**src/rtl/bitwise_op_stream.sv**
```systemverilog
`default_nettype none
// ============================================================================
// Module   : bitwise_op_stream
// Purpose  : Flow-controlled front end for a bitwise operator datapath.
//            Operand pairs and an opcode arrive over a valid/ready handshake.
//            They are captured in stage 1 and evaluated in stage 2. Results
//            are then queued in a small FIFO until the consumer takes them.
//            Illegal opcodes are dropped without using a FIFO slot and set a
//            sticky flag.
// Ports    : clk, rst_n        - clock, asynchronous active-low reset
//            in_valid/in_ready - input handshake
//            a, b, op          - operands and opcode
//                                (0 AND, 1 OR, 2 XOR, 3 NOT A, 4 NOT B)
//            out_valid/ready   - output handshake
//            out_data, out_op  - FIFO head result and the opcode behind it
//            count             - FIFO occupancy
//            bad_op            - sticky illegal-opcode flag
// Revision : 1.0 - initial release
// ============================================================================
module bitwise_op_stream #(
  parameter int WIDTH = 4,
  parameter int DEPTH = 4
) (
  input  logic                       clk,
  input  logic                       rst_n,
  input  logic                       in_valid,
  output logic                       in_ready,
  input  logic [WIDTH-1:0]           a,
  input  logic [WIDTH-1:0]           b,
  input  logic [2:0]                 op,
  output logic                       out_valid,
  input  logic                       out_ready,
  output logic [WIDTH-1:0]           out_data,
  output logic [2:0]                 out_op,
  output logic [$clog2(DEPTH+1)-1:0] count,
  output logic                       bad_op
);

  localparam int c_cw = $clog2(DEPTH + 1);
  localparam int c_aw = $clog2(DEPTH);
  localparam logic [c_cw:0] c_depth = (c_cw + 1)'(DEPTH);

  localparam logic [2:0] c_op_and  = 3'd0;
  localparam logic [2:0] c_op_or   = 3'd1;
  localparam logic [2:0] c_op_xor  = 3'd2;
  localparam logic [2:0] c_op_nota = 3'd3;
  localparam logic [2:0] c_op_notb = 3'd4;

  // Stage 1 capture registers
  logic             r_s1_valid;
  logic [WIDTH-1:0] r_s1_a;
  logic [WIDTH-1:0] r_s1_b;
  logic [2:0]       r_s1_op;

  // Result FIFO state
  logic [WIDTH-1:0] r_mem_data [DEPTH];
  logic [2:0]       r_mem_op   [DEPTH];
  logic [c_aw-1:0]  r_wr_ptr;
  logic [c_aw-1:0]  r_rd_ptr;
  logic [c_cw-1:0]  r_count;
  logic             r_bad_op;

  logic             w_accept;
  logic             w_legal;
  logic [WIDTH-1:0] w_result;
  logic             w_push;
  logic             w_pop;
  logic [c_cw:0]    w_occupancy;

  // The credit check counts the stage-1 entry as already occupying a slot.
  // Stage 1 therefore always has room to push. A same-cycle pop is
  // deliberately ignored, so in_ready depends only on registered state.
  assign w_occupancy = {1'b0, r_count} + {{c_cw{1'b0}}, r_s1_valid};
  assign in_ready    = (w_occupancy < c_depth);
  assign w_accept    = in_valid & in_ready;

  always_comb begin
    w_result = '0;
    w_legal  = 1'b1;
    case (r_s1_op)
      c_op_and:  w_result = r_s1_a & r_s1_b;
      c_op_or:   w_result = r_s1_a | r_s1_b;
      c_op_xor:  w_result = r_s1_a ^ r_s1_b;
      c_op_nota: w_result = ~r_s1_a;
      c_op_notb: w_result = ~r_s1_b;
      default:   w_legal  = 1'b0;
    endcase
  end

  assign w_push    = r_s1_valid & w_legal;
  assign out_valid = (r_count != '0);
  assign w_pop     = out_valid & out_ready;

  // The head is masked while the FIFO is empty. This makes the outputs read
  // zero after reset even though the storage itself is never cleared.
  assign out_data = out_valid ? r_mem_data[r_rd_ptr] : '0;
  assign out_op   = out_valid ? r_mem_op[r_rd_ptr]   : 3'd0;
  assign count    = r_count;
  assign bad_op   = r_bad_op;

  // Stage 1 capture and FIFO control
  always_ff @(posedge clk or negedge rst_n) begin
    if (!rst_n) begin
      r_s1_valid <= 1'b0;
      r_s1_a     <= '0;
      r_s1_b     <= '0;
      r_s1_op    <= 3'd0;
      r_wr_ptr   <= '0;
      r_rd_ptr   <= '0;
      r_count    <= '0;
      r_bad_op   <= 1'b0;
    end else begin
      r_s1_valid <= w_accept;
      if (w_accept) begin
        r_s1_a  <= a;
        r_s1_b  <= b;
        r_s1_op <= op;
      end

      if (r_s1_valid && !w_legal) begin
        r_bad_op <= 1'b1;
      end

      if (w_push) begin
        r_wr_ptr <= r_wr_ptr + c_aw'(1);
      end
      if (w_pop) begin
        r_rd_ptr <= r_rd_ptr + c_aw'(1);
      end

      case ({w_push, w_pop})
        2'b10:   r_count <= r_count + c_cw'(1);
        2'b01:   r_count <= r_count - c_cw'(1);
        default: r_count <= r_count;
      endcase
    end
  end

  // FIFO storage is not reset. Stale entries are never visible because
  // out_valid gates the head.
  always_ff @(posedge clk) begin
    if (w_push) begin
      r_mem_data[r_wr_ptr] <= w_result;
      r_mem_op[r_wr_ptr]   <= r_s1_op;
    end
  end

endmodule
`default_nettype wire
```
**config.mk**
```make
export PLATFORM = ihp-sg13g2
export DESIGN_NAME = bitwise_op_stream
export DESIGN_NICKNAME = d
export VERILOG_FILES = /design/src/rtl/bitwise_op_stream.sv
export SDC_FILE = /design/constraint.sdc
export NUM_CORES = 1
export LEC_CHECK = 0
export BUFFER_PORTS_ARGS = -buffer_cell sg13g2_buf_1
export CORE_ASPECT_RATIO = 1.25
export CORE_MARGIN = 25
export CORE_UTILIZATION = 35
export CTS_CLUSTER_SIZE = 8
export DETAILED_ROUTE_END_ITERATION = 8
export GPL_ROUTABILITY_DRIVEN = 0
export HOLD_SLACK_MARGIN = 0.1
export PLACE_DENSITY = 0.55
export SYNTH_ARGS = -nofsm -noshare
export SYNTH_HDL_FRONTEND = slang
export SYNTH_SLANG_ARGS = --single-unit
export TNS_END_PERCENT = 10
```
**constraint.sdc**
```tcl
create_clock -name clk -period 1.4 [get_ports clk]
set_clock_uncertainty 0.05 [all_clocks]
set_input_delay 0 -clock clk [delete_from_list [all_inputs] [get_ports clk]]
set_output_delay 0 -clock clk [all_outputs]
set_load 0.01 [all_outputs]
```
Word level (Yosys, flattened, before mapping). Memory sizes are Yosys's and may differ from the RTL's. Index checks and enable logic that the tools add are counted.

Register bits after elaboration: 20. Memory bits (writable): 28. Word-level logic and storage cells: 43. Memories: 2.

Memories: r_mem_data (depth 4, width 4, rd ports 1, clocked after Yosys merged registers in 0, write ports 1, line 56) `logic [WIDTH-1:0] r_mem_data [DEPTH];`; r_mem_op (depth 4, width 3, rd ports 1, clocked after Yosys merged registers in 0, write ports 1, line 57) `logic [2:0] r_mem_op [DEPTH];`.

Add/subtract/negate cells: 5. $lt $le $gt $ge: 1. Equality and inequality tests: 6. Muxes and demuxes: 7. Bitwise gates (word level): 8. Reduce and logical (&&, ||, !) cells: 6.

Operator list (count): one-hot mux 4 bit (5 select lines) (1); inverter 4 bit (2); == test 3 x 2 -> 1 bit, second input constant (2); one-hot mux 3 bit (2 select lines) (1); OR reduction 5 bit (1); adder 2 x 1 -> 2 bit, second input constant (2); adder 3 x 1 -> 4 bit (1); AND 4 bit (1); < comparator 4 x 3 -> 1 bit, second input constant (1); two-way mux 4 bit (1); bitwise OR 4 bit (1); bitwise XOR 4 bit (1); adder 3 x 1 -> 3 bit, second input constant (1); AND 1 bit (3); == test 3 x 1 -> 1 bit, second input constant (1); == test 3 bit, second input constant (1); zero test 3 bit (1); two-way mux 1 bit (3); two-way mux 3 bit (1); nonzero test 3 bit (1); subtractor 3 x 1 -> 3 bit, second input constant (1); == test 2 x 1 -> 1 bit, second input constant (1); == test 2 bit, second input constant (1); nonzero test 2 bit (1); 2 further kinds (2).

Longest topological paths before layout. Gate-level depths: netlist of the first run.

Depth after elaboration: 6. Depth in mapped cells: 7. Depth with buffers taken out: 4.

Worst setup path after synthesis of the first run. OpenSTA, ideal clock, no wires.

Path kind: register to register. Start point: register r_count[0] (netlist: count[0]). End point: register r_s1_op[2]. Library setup time: 122 ps. Arrival: 857 ps. Setup slack: 371 ps. Cell stages (with the launch flop): 7. Clock period less this slack: 1029 ps. Path through: dfrbpq_1 buf_2 nand3_1 and2_1 nand2_1 buf_4 mux2_1.

Word-level cells in the longest chain between the ends: 3.

RTL lines: start, declared (line 60) `logic [c_cw-1:0] r_count;`; start signal, assigned (line 132) `2'b10: r_count <= r_count + c_cw'(1);`; start signal, assigned (line 133) `2'b01: r_count <= r_count - c_cw'(1);`; start signal, assigned (line 134) `default: r_count <= r_count;`; adder 3 x 1 -> 4 bit (line 73) `assign w_occupancy = {1'b0, r_count} + {{c_cw{1'b0}}, r_s1_valid};`; < comparator 4 x 3 -> 1 bit (line 74) `assign in_ready = (w_occupancy < c_depth);`; net in_ready (line 27) `output logic in_ready,`; AND 1 bit (line 75) `assign w_accept = in_valid & in_ready;`; end signal, assigned (line 117) `r_s1_op <= op;`; end, declared (line 53) `logic [2:0] r_s1_op;`.

The timed path passes the listed nets, and every way through them passes these cells. A chain may end at the register's enable or synchronous reset.

Worst setup path after layout of the first run.
Start point: register r_s1_valid. End point: register r_s1_a[2].

Word-level cells in the longest chain between the ends: 3.

RTL lines: start, declared (line 50) `logic r_s1_valid;`; start signal, assigned (line 113) `r_s1_valid <= w_accept;`; adder 3 x 1 -> 4 bit (line 73); < comparator 4 x 3 -> 1 bit (line 74); AND 1 bit (line 75); end signal, assigned (line 105) `r_s1_a <= '0;`; end signal, assigned (line 115) `r_s1_a <= a;`; end, declared (line 51) `logic [WIDTH-1:0] r_s1_a;`.

Every way passes these cells.

==> results.md, run 1 <==
• **Die Y-Extent** 173 µm
• **TritonCTS clock tree** done
• **data required time at the worst endpoint** 1460 ps
• **starting density of the core** 0.359
• **number of endpoints failing setup at the final stage** 0
• **Reg power frac** 0.587
• **deepest clock path buffer count** 2
• **final hold violation count** 0
• **wire length of the first global-routing pass** 10900 µm
• **Pwr Density** 998 nW/µm²
• **post-synthesis compound-gate area fraction** 0.0652
• **fraction of final layout cells with drive strength greater than 1** 0.0432
• **P_sw** 1.23 mW
• **data arrival time of the critical path** 1330 ps
• **post-detailed-route DRC marker count** 0
• **Yosys warning count** 1
• **synthesized area divided by synthesized cell count** 22.2 µm²
• **total congestion overflow after global routing** 0
• **Post-Place Cells** 252
• **Fill cells** 723
• **crit-path max cell delay** 380 ps
• **buffering stage count on the worst path with inverters included** 1
• **type of element capturing the critical path** flop
• **Max Clock Freq** 0.790 GHz
• **leakage power summed over all cells** 450 nW
• **clock network fraction of total power** 0.104
• **xor-xnor portion of the synthesized cell area** 0.0307
• **clock edge transition at the registers on the reported setup and hold paths** 50 ps
• **area share of the largest cell type after synthesis** 0.552
• **pins over their fanout limit** 0
• **initial antenna violation count** 0
• **peak supply drop** 13100 µV
• **Max Slew Vio Count** 0
• **main combinational cell family by area after synthesis** multiplexers
• **fraction of power spent switching nets** 0.246
• **commonest cells after routing, fill and taps aside** 47 x sg13g2_dfrbpq_1, 47 x sg13g2_buf_1, 31 x sg13g2_mux2_1, 28 x sg13g2_tiehi, 17 x sg13g2_dlygate4sd3_1
• **Non-Filler Instances** 278
• **routed length on Metal3** 2720 µm
• **main area contributors after synthesis** sg13g2_dfrbpq_1 55%, sg13g2_mux2_1 13%, sg13g2_mux4_1 6.3%, sg13g2_o21ai_1 3.2%, sg13g2_buf_4 2.4%
• **routed len/inst** 24.8 µm
• **most area-hungry cell type in the Yosys netlist** sg13g2_dfrbpq_1
• **count of port buffers added during placement** 27
• **largest net degree at the start of global routing** 9
• **die footprint** 25800 µm²
• **flip-flop cell with the highest count after synthesis** sg13g2_dfrbpq_1
• **floorplan die width** 149 µm
• **row count** 32
• **latest clock arrival within the worst-skew pair** 230 ps
• **simple-gate share of the synthesized area** 0.103
• **slew at the pin closest to its max-slew limit** 402 ps
• **Max-Slew Margin vs Limit** 0.840
• **net total in the final layout** 295
• **total half-perimeter wirelength after legalization and detailed placement** 5260 µm
• **crit path max fanout** 6
• **crit share post-route** 0.904
• **Comb power frac** 0.309
• **sequential-to-total area share from yosys stat** 0.552
• **number of tap cells added at floorplan** 0
• **vias in the first global route** 1662
• **setup repair after global routing missed its margin** false
• **final period demand of the worst path** 1270 ps
• **number of violations reported at the end of detailed-routing iteration 0** 96
• **number of levels in the clock H-tree** 3
• **ordered list of cells on the worst path** nand3_1, and2_1, nand2_2, mux2_1, dlygate4sd3_1
• **I/O Pins** 28
• **multi-input logic area** 1680 µm²
• **ANT cells** 0
• **area occupied by registers** 2350 µm²
• **cell class contributing the biggest share of worst-path delay** buffers and inverters
• **Synth Register Bits** 48
• **global-route total usage across every layer** 0.0391
• **layout-stage area growth over the synthesis result** 18.2%
• **WL Metal2** 4150 µm
• **worst min path class** flop to flop
• **Num Clock Sinks** 48
• **slowest stage cell, crit path** sg13g2_dlygate4sd3_1
• **netlist area before placement** 4260 µm²
• **core area** 11800 µm²
• **P_int** 3.78 mW
• **critical path class** flop to flop
• **Root Buffer** sg13g2_buf_4
• **CP startpoint kind** flop
• **MaxCap Viol Count** 0
• **count of vias placed by the detailed router** 1553
• **outcome** completed
• **post-route setup TNS** 0 ps
• **mux share of post-synthesis cell area** 0.195
• **Pre-Repair DR Iteration Count** 4
• **number of distinct library cells after synthesis** 28
• **total detailed-routing wirelength** 6890 µm
• **number of buffers inserted during clock tree synthesis** 9
• **Post-Synthesis Cells** 192
• **ANT nets after route** 0
• **post-DR vias/cell** 5.59
• **routed wl Metal4** 20 µm
[stage by stage]
stage	cell area (µm²)	hold WS (ps)	worst slack (ps)	utilization	power, mW
2_1_floorplan	4450	47.0	371	-	4.12
3_3_place_gp	4620	139	230	0.390	4.49
3_5_place_dp	4620	141	224	0.390	4.51
4_1_cts	5030	238	64.3	0.424	5.09
5_1_grt	5030	249	40.9	0.425	5.34
6_report	5030	235	135	0.425	5.02
[final cells by class]
type | count | share of cell area
multi-input combinational | 121 | 0.334
tie | 28 | 0.0404
sequential | 48 | 0.468
clock buffer | 9 | 0.0260
timing repair buffer | 65 | 0.125
inverter | 7 | 0.00757
[sequential cells by signal, indices dropped and copies added (netlist names)]
name and cells:
bad_op 1, count 3, r_mem_data 16, r_mem_op 12
r_rd_ptr 2, r_s1_a 4, r_s1_b 4, r_s1_op 3
r_s1_valid 1, r_wr_ptr 2
[Yosys cell counts, types with 3 or more instances]
library cell,n
sg13g2_nand4_1,5
sg13g2_buf_4,7
sg13g2_xor2_1,3
sg13g2_mux2_1,31
sg13g2_nand3b_1,6
sg13g2_and2_1,8
sg13g2_nand2_1,14
sg13g2_a21o_1,4
sg13g2_inv_1,7
sg13g2_dfrbpq_1,48
sg13g2_a22oi_1,4
sg13g2_o21ai_1,15
sg13g2_mux4_1,7
sg13g2_xnor2_1,6
sg13g2_buf_2,5
sg13g2_or2_1,4
[cell families after synthesis]
family,count (synthesis)
buf+inv,22
other cells,1
xor+xnor,9
flops,48
mux,38
compound gates,27
simple gates,47
[path summary, 6_finish.rpt]
path	startpoint	to	slack, ps	cells after the start
setup / recovery	r_s1_valid	r_s1_a[2]	130	5
hold / removal	bad_op	bad_op	240	1
setup reg to reg	r_s1_valid	r_s1_a[2]	130	5
hold reg to reg	bad_op	bad_op	240	1
max in group asynchronous	rst_n	r_rd_ptr[0]	640	3
min in group asynchronous	rst_n	bad_op	340	2
[per-layer routing]
| metal | global-route usage | part of all wire | vias up |
|---|---|---|---|
| Metal3 | 0.0554 | 0.40 | 6 |
| Metal2 | 0.106 | 0.60 | 682 |
| Metal4 | 0 | 0.0029 | 0 |
| Metal1 | - | - | 865 |
| Metal5 | 0 | 0 | - |
[power by group through the flow]
| stage | Sequential, mW | Combinational, mW | Clock [mW] |
|---|---|---|---|
| floorplan | 2.80 | 1.31 | 0 |
| global placement | 2.98 | 1.51 | 0 |
| detailed placement | 2.98 | 1.52 | 0 |
| CTS | 2.96 | 1.59 | 0.541 |
| global route | 3.02 | 1.74 | 0.588 |
| finish | 2.95 | 1.55 | 0.521 |
[what timing repair did]
action	in CTS	in global routing
resized for setup	0	2
endpoints found under the setup margin	0	3
hold buffers	17	0
setup buffers	0	0
endpoints found under the hold margin	21	0
(Power assumes the default switching activity.)
==> inputs of run 2 (changes only) <==
- CORE_ASPECT_RATIO: 1.25 -> not set
==> results.md, run 2 (synthesis gave the netlist of run 1 again) <==
• **outcome** completed
• **final period demand of the worst path** 1310 ps, +45.9 ps
• **Num Clock Sinks** 48, unchanged
• **peak supply drop** 8110 µV, -38%
• **registers with the most flip-flops** r_mem_data (16), r_mem_op (12)
• **Worst setup endpoint** r_s1_b[1]
• **CP startpoint kind** flop
• **number of flip-flops under the largest register name** 16, unchanged
• **largest net degree at the start of global routing** 9, unchanged
• **number of cells traversed by the worst register-to-register path** 5, unchanged
• **Non-Filler Instances** 276, -0.72%
• **setup repair after global routing missed its margin** false
• **pins over their fanout limit** 0, unchanged
• **worst min path class** flop to flop
• **# Post-CTS Setup Buffers** 0, unchanged
• **vias in the first global route** 1729, +4.0%
• **Max Slew Vio Count** 0, unchanged
• **beginning of the worst register-to-register path** count[1]
• **number of levels in the clock H-tree** 3, unchanged
• **count of port buffers added during placement** 27, unchanged
• **Worst Slack Setup Final** 88.7 ps, -45.9 ps
• **layout-stage area growth over the synthesis result** 17.9%
• **wire length of the first global-routing pass** 11000 µm, +0.72%
• **core area** 11600 µm², -2.2%
• **Fill cells** 688, -4.8%
• **die footprint** 25700 µm², -0.26%
• **post-detailed-route DRC marker count** 0, unchanged
• **commonest cells after routing, fill and taps aside** 48 x sg13g2_dfrbpq_1, 42 x sg13g2_buf_1, 31 x sg13g2_mux2_1, 28 x sg13g2_tiehi, 17 x sg13g2_dlygate4sd3_1
• **number of violations reported at the end of detailed-routing iteration 0** 54, -44%
• **crit path max fanout** 8, +2
• **number of buffers inserted during clock tree synthesis** 9, unchanged
• **post-route setup TNS** 0 ps, unchanged
• **Worst R2R Setup Slack** 90 ps, -50 ps
• **Total Power Consumption** 5.01 mW, -0.27%
• **starting density of the core** 0.367, +0.00811
• **data arrival time of the critical path** 1380 ps, +50 ps
• **row count** 28, -13%
• **capture point of the worst reg-to-reg path** r_s1_b[1]
• **Post-Place Cells** 250, -0.79%
• **first element of the critical path** count[1]
• **number of tap cells added at floorplan** 0, unchanged
• **Pre-Repair DR Iteration Count** 3, -1
• **critical path class** flop to flop
• **number of endpoints failing setup at the final stage** 0, unchanged
• **crit share post-route** 0.937, +0.0328
• **ANT nets after route** 0, unchanged
• **leakage power summed over all cells** 438 nW, -2.6%
• **ANT cells** 0, unchanged
• **commonest non-fill, non-tap cell in the layout** sg13g2_dfrbpq_1
• **Reg with most FFs** r_mem_data
• **latest clock arrival within the worst-skew pair** 230 ps, about the same
• **global-route total usage across every layer** 0.0389, -0.000196
• **Max-Slew Margin vs Limit** 0.835, -0.00503
• **TritonCTS clock tree** done
• **deepest clock path buffer count** 2, unchanged
• **Max Clock Freq** 0.763 GHz, -3.5%
• **total congestion overflow after global routing** 0, unchanged
• **initial antenna violation count** 0, unchanged
• **post-DR vias/cell** 5.54, -0.83%
• **MaxCap Viol Count** 0, unchanged
• **Root Buffer** sg13g2_buf_4
• **data required time at the worst endpoint** 1470 ps, about the same
• **floorplan die width** 160 µm, +7.8%
• **total half-perimeter wirelength after legalization and detailed placement** 4970 µm, -5.6%
• **net total in the final layout** 293, -0.68%
• **Pwr Density** 998 nW/µm², about the same
• **placement-stage worst setup slack** 212 ps, -11.8 ps
• **total detailed-routing wirelength** 6780 µm, -1.6%
• **fraction of final layout cells with drive strength greater than 1** 0.0471, +0.00394
• **Die Y-Extent** 160 µm, -7.5%
• **type of element capturing the critical path** flop
• **count of vias placed by the detailed router** 1529, -1.5%
• **routed len/inst** 24.6 µm, -0.93%
• **clock edge transition at the registers on the reported setup and hold paths** 40 ps, about the same
• **final hold violation count** 0, unchanged
• **slew at the pin closest to its max-slew limit** 415 ps, +12.6 ps
• **I/O Pins** 28, unchanged
-- run 2: final cells by class --
| cell class | count | area, µm² | area share |
|---|---|---|---|
| Timing Repair Buffer | 63 | 619 | 0.123 |
| Inverter | 7 | 38.1 | 0.00759 |
| Clock buffer | 9 | 131 | 0.0260 |
| Tie cell | 28 | 203 | 0.0405 |
| Multi-Input combinational cell | 121 | 1670 | 0.334 |
| Sequential cell | 48 | 2350 | 0.469 |
-- run 2: worst min-delay path by stage --
stage	startpoint	end	slack (ps)	depth (start not counted)
after floorplan	rst_n	bad_op	50	0
after global placement	b[3]	r_s1_b[3]	140	2
after detailed placement	b[0]	r_s1_b[0]	140	2
after CTS	r_mem_op[2][2]	r_mem_op[2][2]	240	2
after global routing	bad_op	bad_op	250	1
final	r_mem_op[2][2]	r_mem_op[2][2]	230	2
-- run 2: per-stage QoR --
step	instance area (µm²)	util	hold WS, ps
after floorplan	4450	-	47.0
final	5020	0.433	235
after CTS	5020	0.433	241
after global placement	4610	0.398	140
after global routing	5020	0.433	252
after detailed placement	4610	0.398	141
-- run 2: layer usage --
layer | up-vias | track usage | routed length (µm)
Metal2 | 661 | 0.0883 | 3520
Metal5 | - | 0 | 0
Metal1 | 864 | - | -
Metal3 | 4 | 0.0692 | 3260
Metal4 | 0 | 0 | 3
-- run 2: where the power goes --
part | switching (mW) | total (mW) | internal (mW)
clock network | 0.283 | 0.519 | 0.236
registers | 0.324 | 2.95 | 2.63
logic | 0.615 | 1.54 | 0.922
-- run 2: what timing repair did --
action,CTS,global route
gates resized for setup,0,1
hold buffers,17,0
endpoints found under the setup margin,0,5
hold endpoints to repair,22,0
-- run 2: critical path, cell delays in order, from the launching register on --
cell,delay (ps)
sg13g2_dfrbpq_1,260
sg13g2_nand3_1,110
sg13g2_and2_1,100
sg13g2_nand2_1,110
sg13g2_mux2_1,190
sg13g2_dlygate4sd3_1,380
==> inputs of run 3 (changes only) <==
- CORE_UTILIZATION: 35 -> 58
- PLACE_DENSITY: 0.55 -> 0.84
- SLEW_MARGIN: not set -> 40
==> results.md, run 3 (synthesis gave the netlist of run 1 again) <==
• **routed wl Metal4** 160 µm, +5200%
• **Reg power frac** 0.584, -0.005
• **total detailed-routing wirelength** 7130 µm, +5.2%
• **Worst Slack Setup Final** 87.2 ps, -1.55 ps
• **ANT cells** 0, unchanged
• **number of violations reported at the end of detailed-routing iteration 0** 168, +210%
• **number of endpoints failing setup at the final stage** 0, unchanged
• **multi-input logic area** 1680 µm², +0.22%
• **number of levels in the clock H-tree** 3, unchanged
• **Pre-Repair DR Iteration Count** 4, +1
• **Metal4 GRT Util** 0.00128, +0.00128
• **largest net degree at the start of global routing** 9, unchanged
• **number of tap cells added at floorplan** 0, unchanged
• **core area** 7070 µm², -39%
• **fraction of power spent switching nets** 0.254, +0.00999
• **P_sw** 1.29 mW, +5.3%
• **area occupied by registers** 2350 µm², unchanged
• **final period demand of the worst path** 1310 ps, +1.55 ps
• **crit path max fanout** 8, unchanged
• **clock edge transition at the registers on the reported setup and hold paths** 40 ps, about the same
• **GR Layer Usage Metal2** 0.148, +0.0602
• **post-detailed-route DRC marker count** 0, unchanged
• **commonest cells after routing, fill and taps aside** 48 x sg13g2_dfrbpq_1, 44 x sg13g2_buf_1, 31 x sg13g2_mux2_1, 28 x sg13g2_tiehi, 15 x sg13g2_o21ai_1
• **Metal3 usage** 0.0860, +0.0168
• **Root Buffer** sg13g2_buf_4
• **die footprint** 18400 µm², -28%
• **latest clock arrival within the worst-skew pair** 230 ps, about the same
• **commonest non-fill, non-tap cell in the layout** sg13g2_dfrbpq_1
• **Max Clock Freq** 0.762 GHz, -0.12%
• **leakage power summed over all cells** 159 nW, -64%
• **routed len/inst** 25.8 µm, +5.2%
• **ordered list of cells on the worst path** buf_1, xor2_1, a22oi_1, o21ai_1, buf_2, mux2_1
• **data arrival time of the critical path** 1370 ps, about the same
• **global-route total usage across every layer** 0.0571, +0.0182
• **Reg with most FFs** r_mem_data
• **deepest clock path buffer count** 2, unchanged
• **Comb power frac** 0.314, +0.007
• **worst min path class** flop to flop
• **vias in the first global route** 1747, +1.0%
• **final hold violation count** 0, unchanged
• **Total Power Consumption** 5.06 mW, +1.1%
• **peak supply drop** 10800 µV, +33%
• **TritonCTS clock tree** done
• **P_int** 3.78 mW, -0.22%
• **critical path class** flop to flop
• **data required time at the worst endpoint** 1460 ps, about the same
• **number of buffers inserted during clock tree synthesis** 9, unchanged
• **Max Slew Vio Count** 0, unchanged
• **Hold Slack** 242 ps, +6.61 ps
• **layout-stage area growth over the synthesis result** 17.5%
• **count of vias placed by the detailed router** 1663, +8.8%
• **Die Y-Extent** 136 µm, -15%
• **CP startpoint kind** flop
• **net total in the final layout** 293, unchanged
• **clock network fraction of total power** 0.102, -0.002
• **initial antenna violation count** 0, unchanged
• **count of port buffers added during placement** 27, unchanged
• **setup repair after global routing missed its margin** false
• **total half-perimeter wirelength after legalization and detailed placement** 5250 µm, +5.7%
• **crit-path max cell delay** 260 ps, -120 ps
• **placement-stage worst setup slack** 63.2 ps, -149 ps
• **post-route setup TNS** 0 ps, unchanged
• **Num Clock Sinks** 48, unchanged
• **Fill cells** 320, -53%
• **wire length of the first global-routing pass** 11500 µm, +4.2%
• **Max-Slew Margin vs Limit** 0.851, +0.0161
• **slew at the pin closest to its max-slew limit** 374 ps, -40.4 ps
• **fraction of final layout cells with drive strength greater than 1** 0.0543, +0.00725
• **slowest stage cell, crit path** sg13g2_dfrbpq_1
• **post-DR vias/cell** 6.03, +8.8%
• **row count** 22, -21%
• **I/O Pins** 28, unchanged
• **GRT Max-Usage Layer** Metal2
• **registers with the most flip-flops** r_mem_data (16), r_mem_op (12)
• **floorplan die width** 136 µm, -15%
• **crit share post-route** 0.938, +0.00110
• **ANT nets after route** 0, unchanged
• **pins over their fanout limit** 0, unchanged
• **MaxCap Viol Count** 0, unchanged
• **starting density of the core** 0.602, +0.235
• **routed length on Metal3** 2950 µm, -9.6%
• **WL Metal2** 4020 µm, +14%
• **Pwr Density** 1010 nW/µm², +1.4%
• **outcome** completed
• **number of flip-flops under the largest register name** 16, unchanged
• **total congestion overflow after global routing** 0, unchanged
• **type of element capturing the critical path** flop
-- run 3: cell count changes in the layout (fill, tap and decap cells not counted) --
| cell | before | now |
|---|---|---|
| sg13g2_buf_1 | 42 | 44 |
| sg13g2_dlygate4sd3_1 | 17 | 14 |
| sg13g2_buf_4 | 9 | 10 |
| sg13g2_nor2b_2 | 0 | 1 |
| sg13g2_nor2b_1 | 2 | 1 |
-- run 3: worst paths after layout --
check / cells past startpoint / endpoint / slack (ps) / startpoint
min in group asynchronous: 2 / r_wr_ptr[0] / 380 / rst_n
max in group asynchronous: 3 / count[2] / 660 / rst_n
worst min-delay path: 1 / bad_op / 240 / bad_op
worst min register to register: 1 / bad_op / 240 / bad_op
worst max-delay path: 6 / r_mem_data[2][0] / 90 / r_s1_op[1]
worst max register to register: 6 / r_mem_data[2][0] / 90 / r_s1_op[1]
-- run 3: area by class of cell --
class	count	share of cell area
Timing Repair Buffer	63	0.120
Tie cell	28	0.0406
Clock buffer	9	0.0261
Inverter	7	0.00762
Multi-Input combinational cell	121	0.336
Sequential cell	48	0.470
-- run 3: power groups by stage --
stage | sequential (mW) | combinational (mW) | clock (mW)
finish | 2.95 | 1.59 | 0.515
global route | 3.02 | 1.75 | 0.576
CTS | 2.96 | 1.57 | 0.527
detailed placement | 2.98 | 1.54 | 0
global placement | 2.96 | 1.49 | 0
floorplan | 2.80 | 1.31 | 0
-- run 3: metrics by stage --
| stage | utilization | cells | instance area (µm²) |
|---|---|---|---|
| floorplan | - | 219 | 4450 |
| global placement | 0.654 | 251 | 4620 |
| detailed placement | 0.654 | 251 | 4620 |
| CTS | 0.705 | 274 | 4980 |
| global route | 0.708 | 276 | 5000 |
| finish | 0.708 | 276 | 5000 |
-- run 3: worst max-delay path: cells and delay by family, from the launching register on --
kind                   cells  cell delay (ps)
buffers and inverters      2              370
flip-flops                 1              260
AO/OA/AOI/OAI              2              220
XOR/XNOR                   1              170
multiplexers               1              120
-- run 3: repair_timing --
item,CTS,global route
setup buffers,0,2
hold buffers,14,0
endpoints found under the hold margin,21,0
resized for setup,0,1
endpoints found under the setup margin,0,12
-- run 3: per-layer routing --
layer | part of all wire | up-vias
Metal1 | - | 862
Metal3 | 0.41 | 40
Metal2 | 0.56 | 757
Metal5 | 0.0011 | -
Metal4 | 0.022 | 4
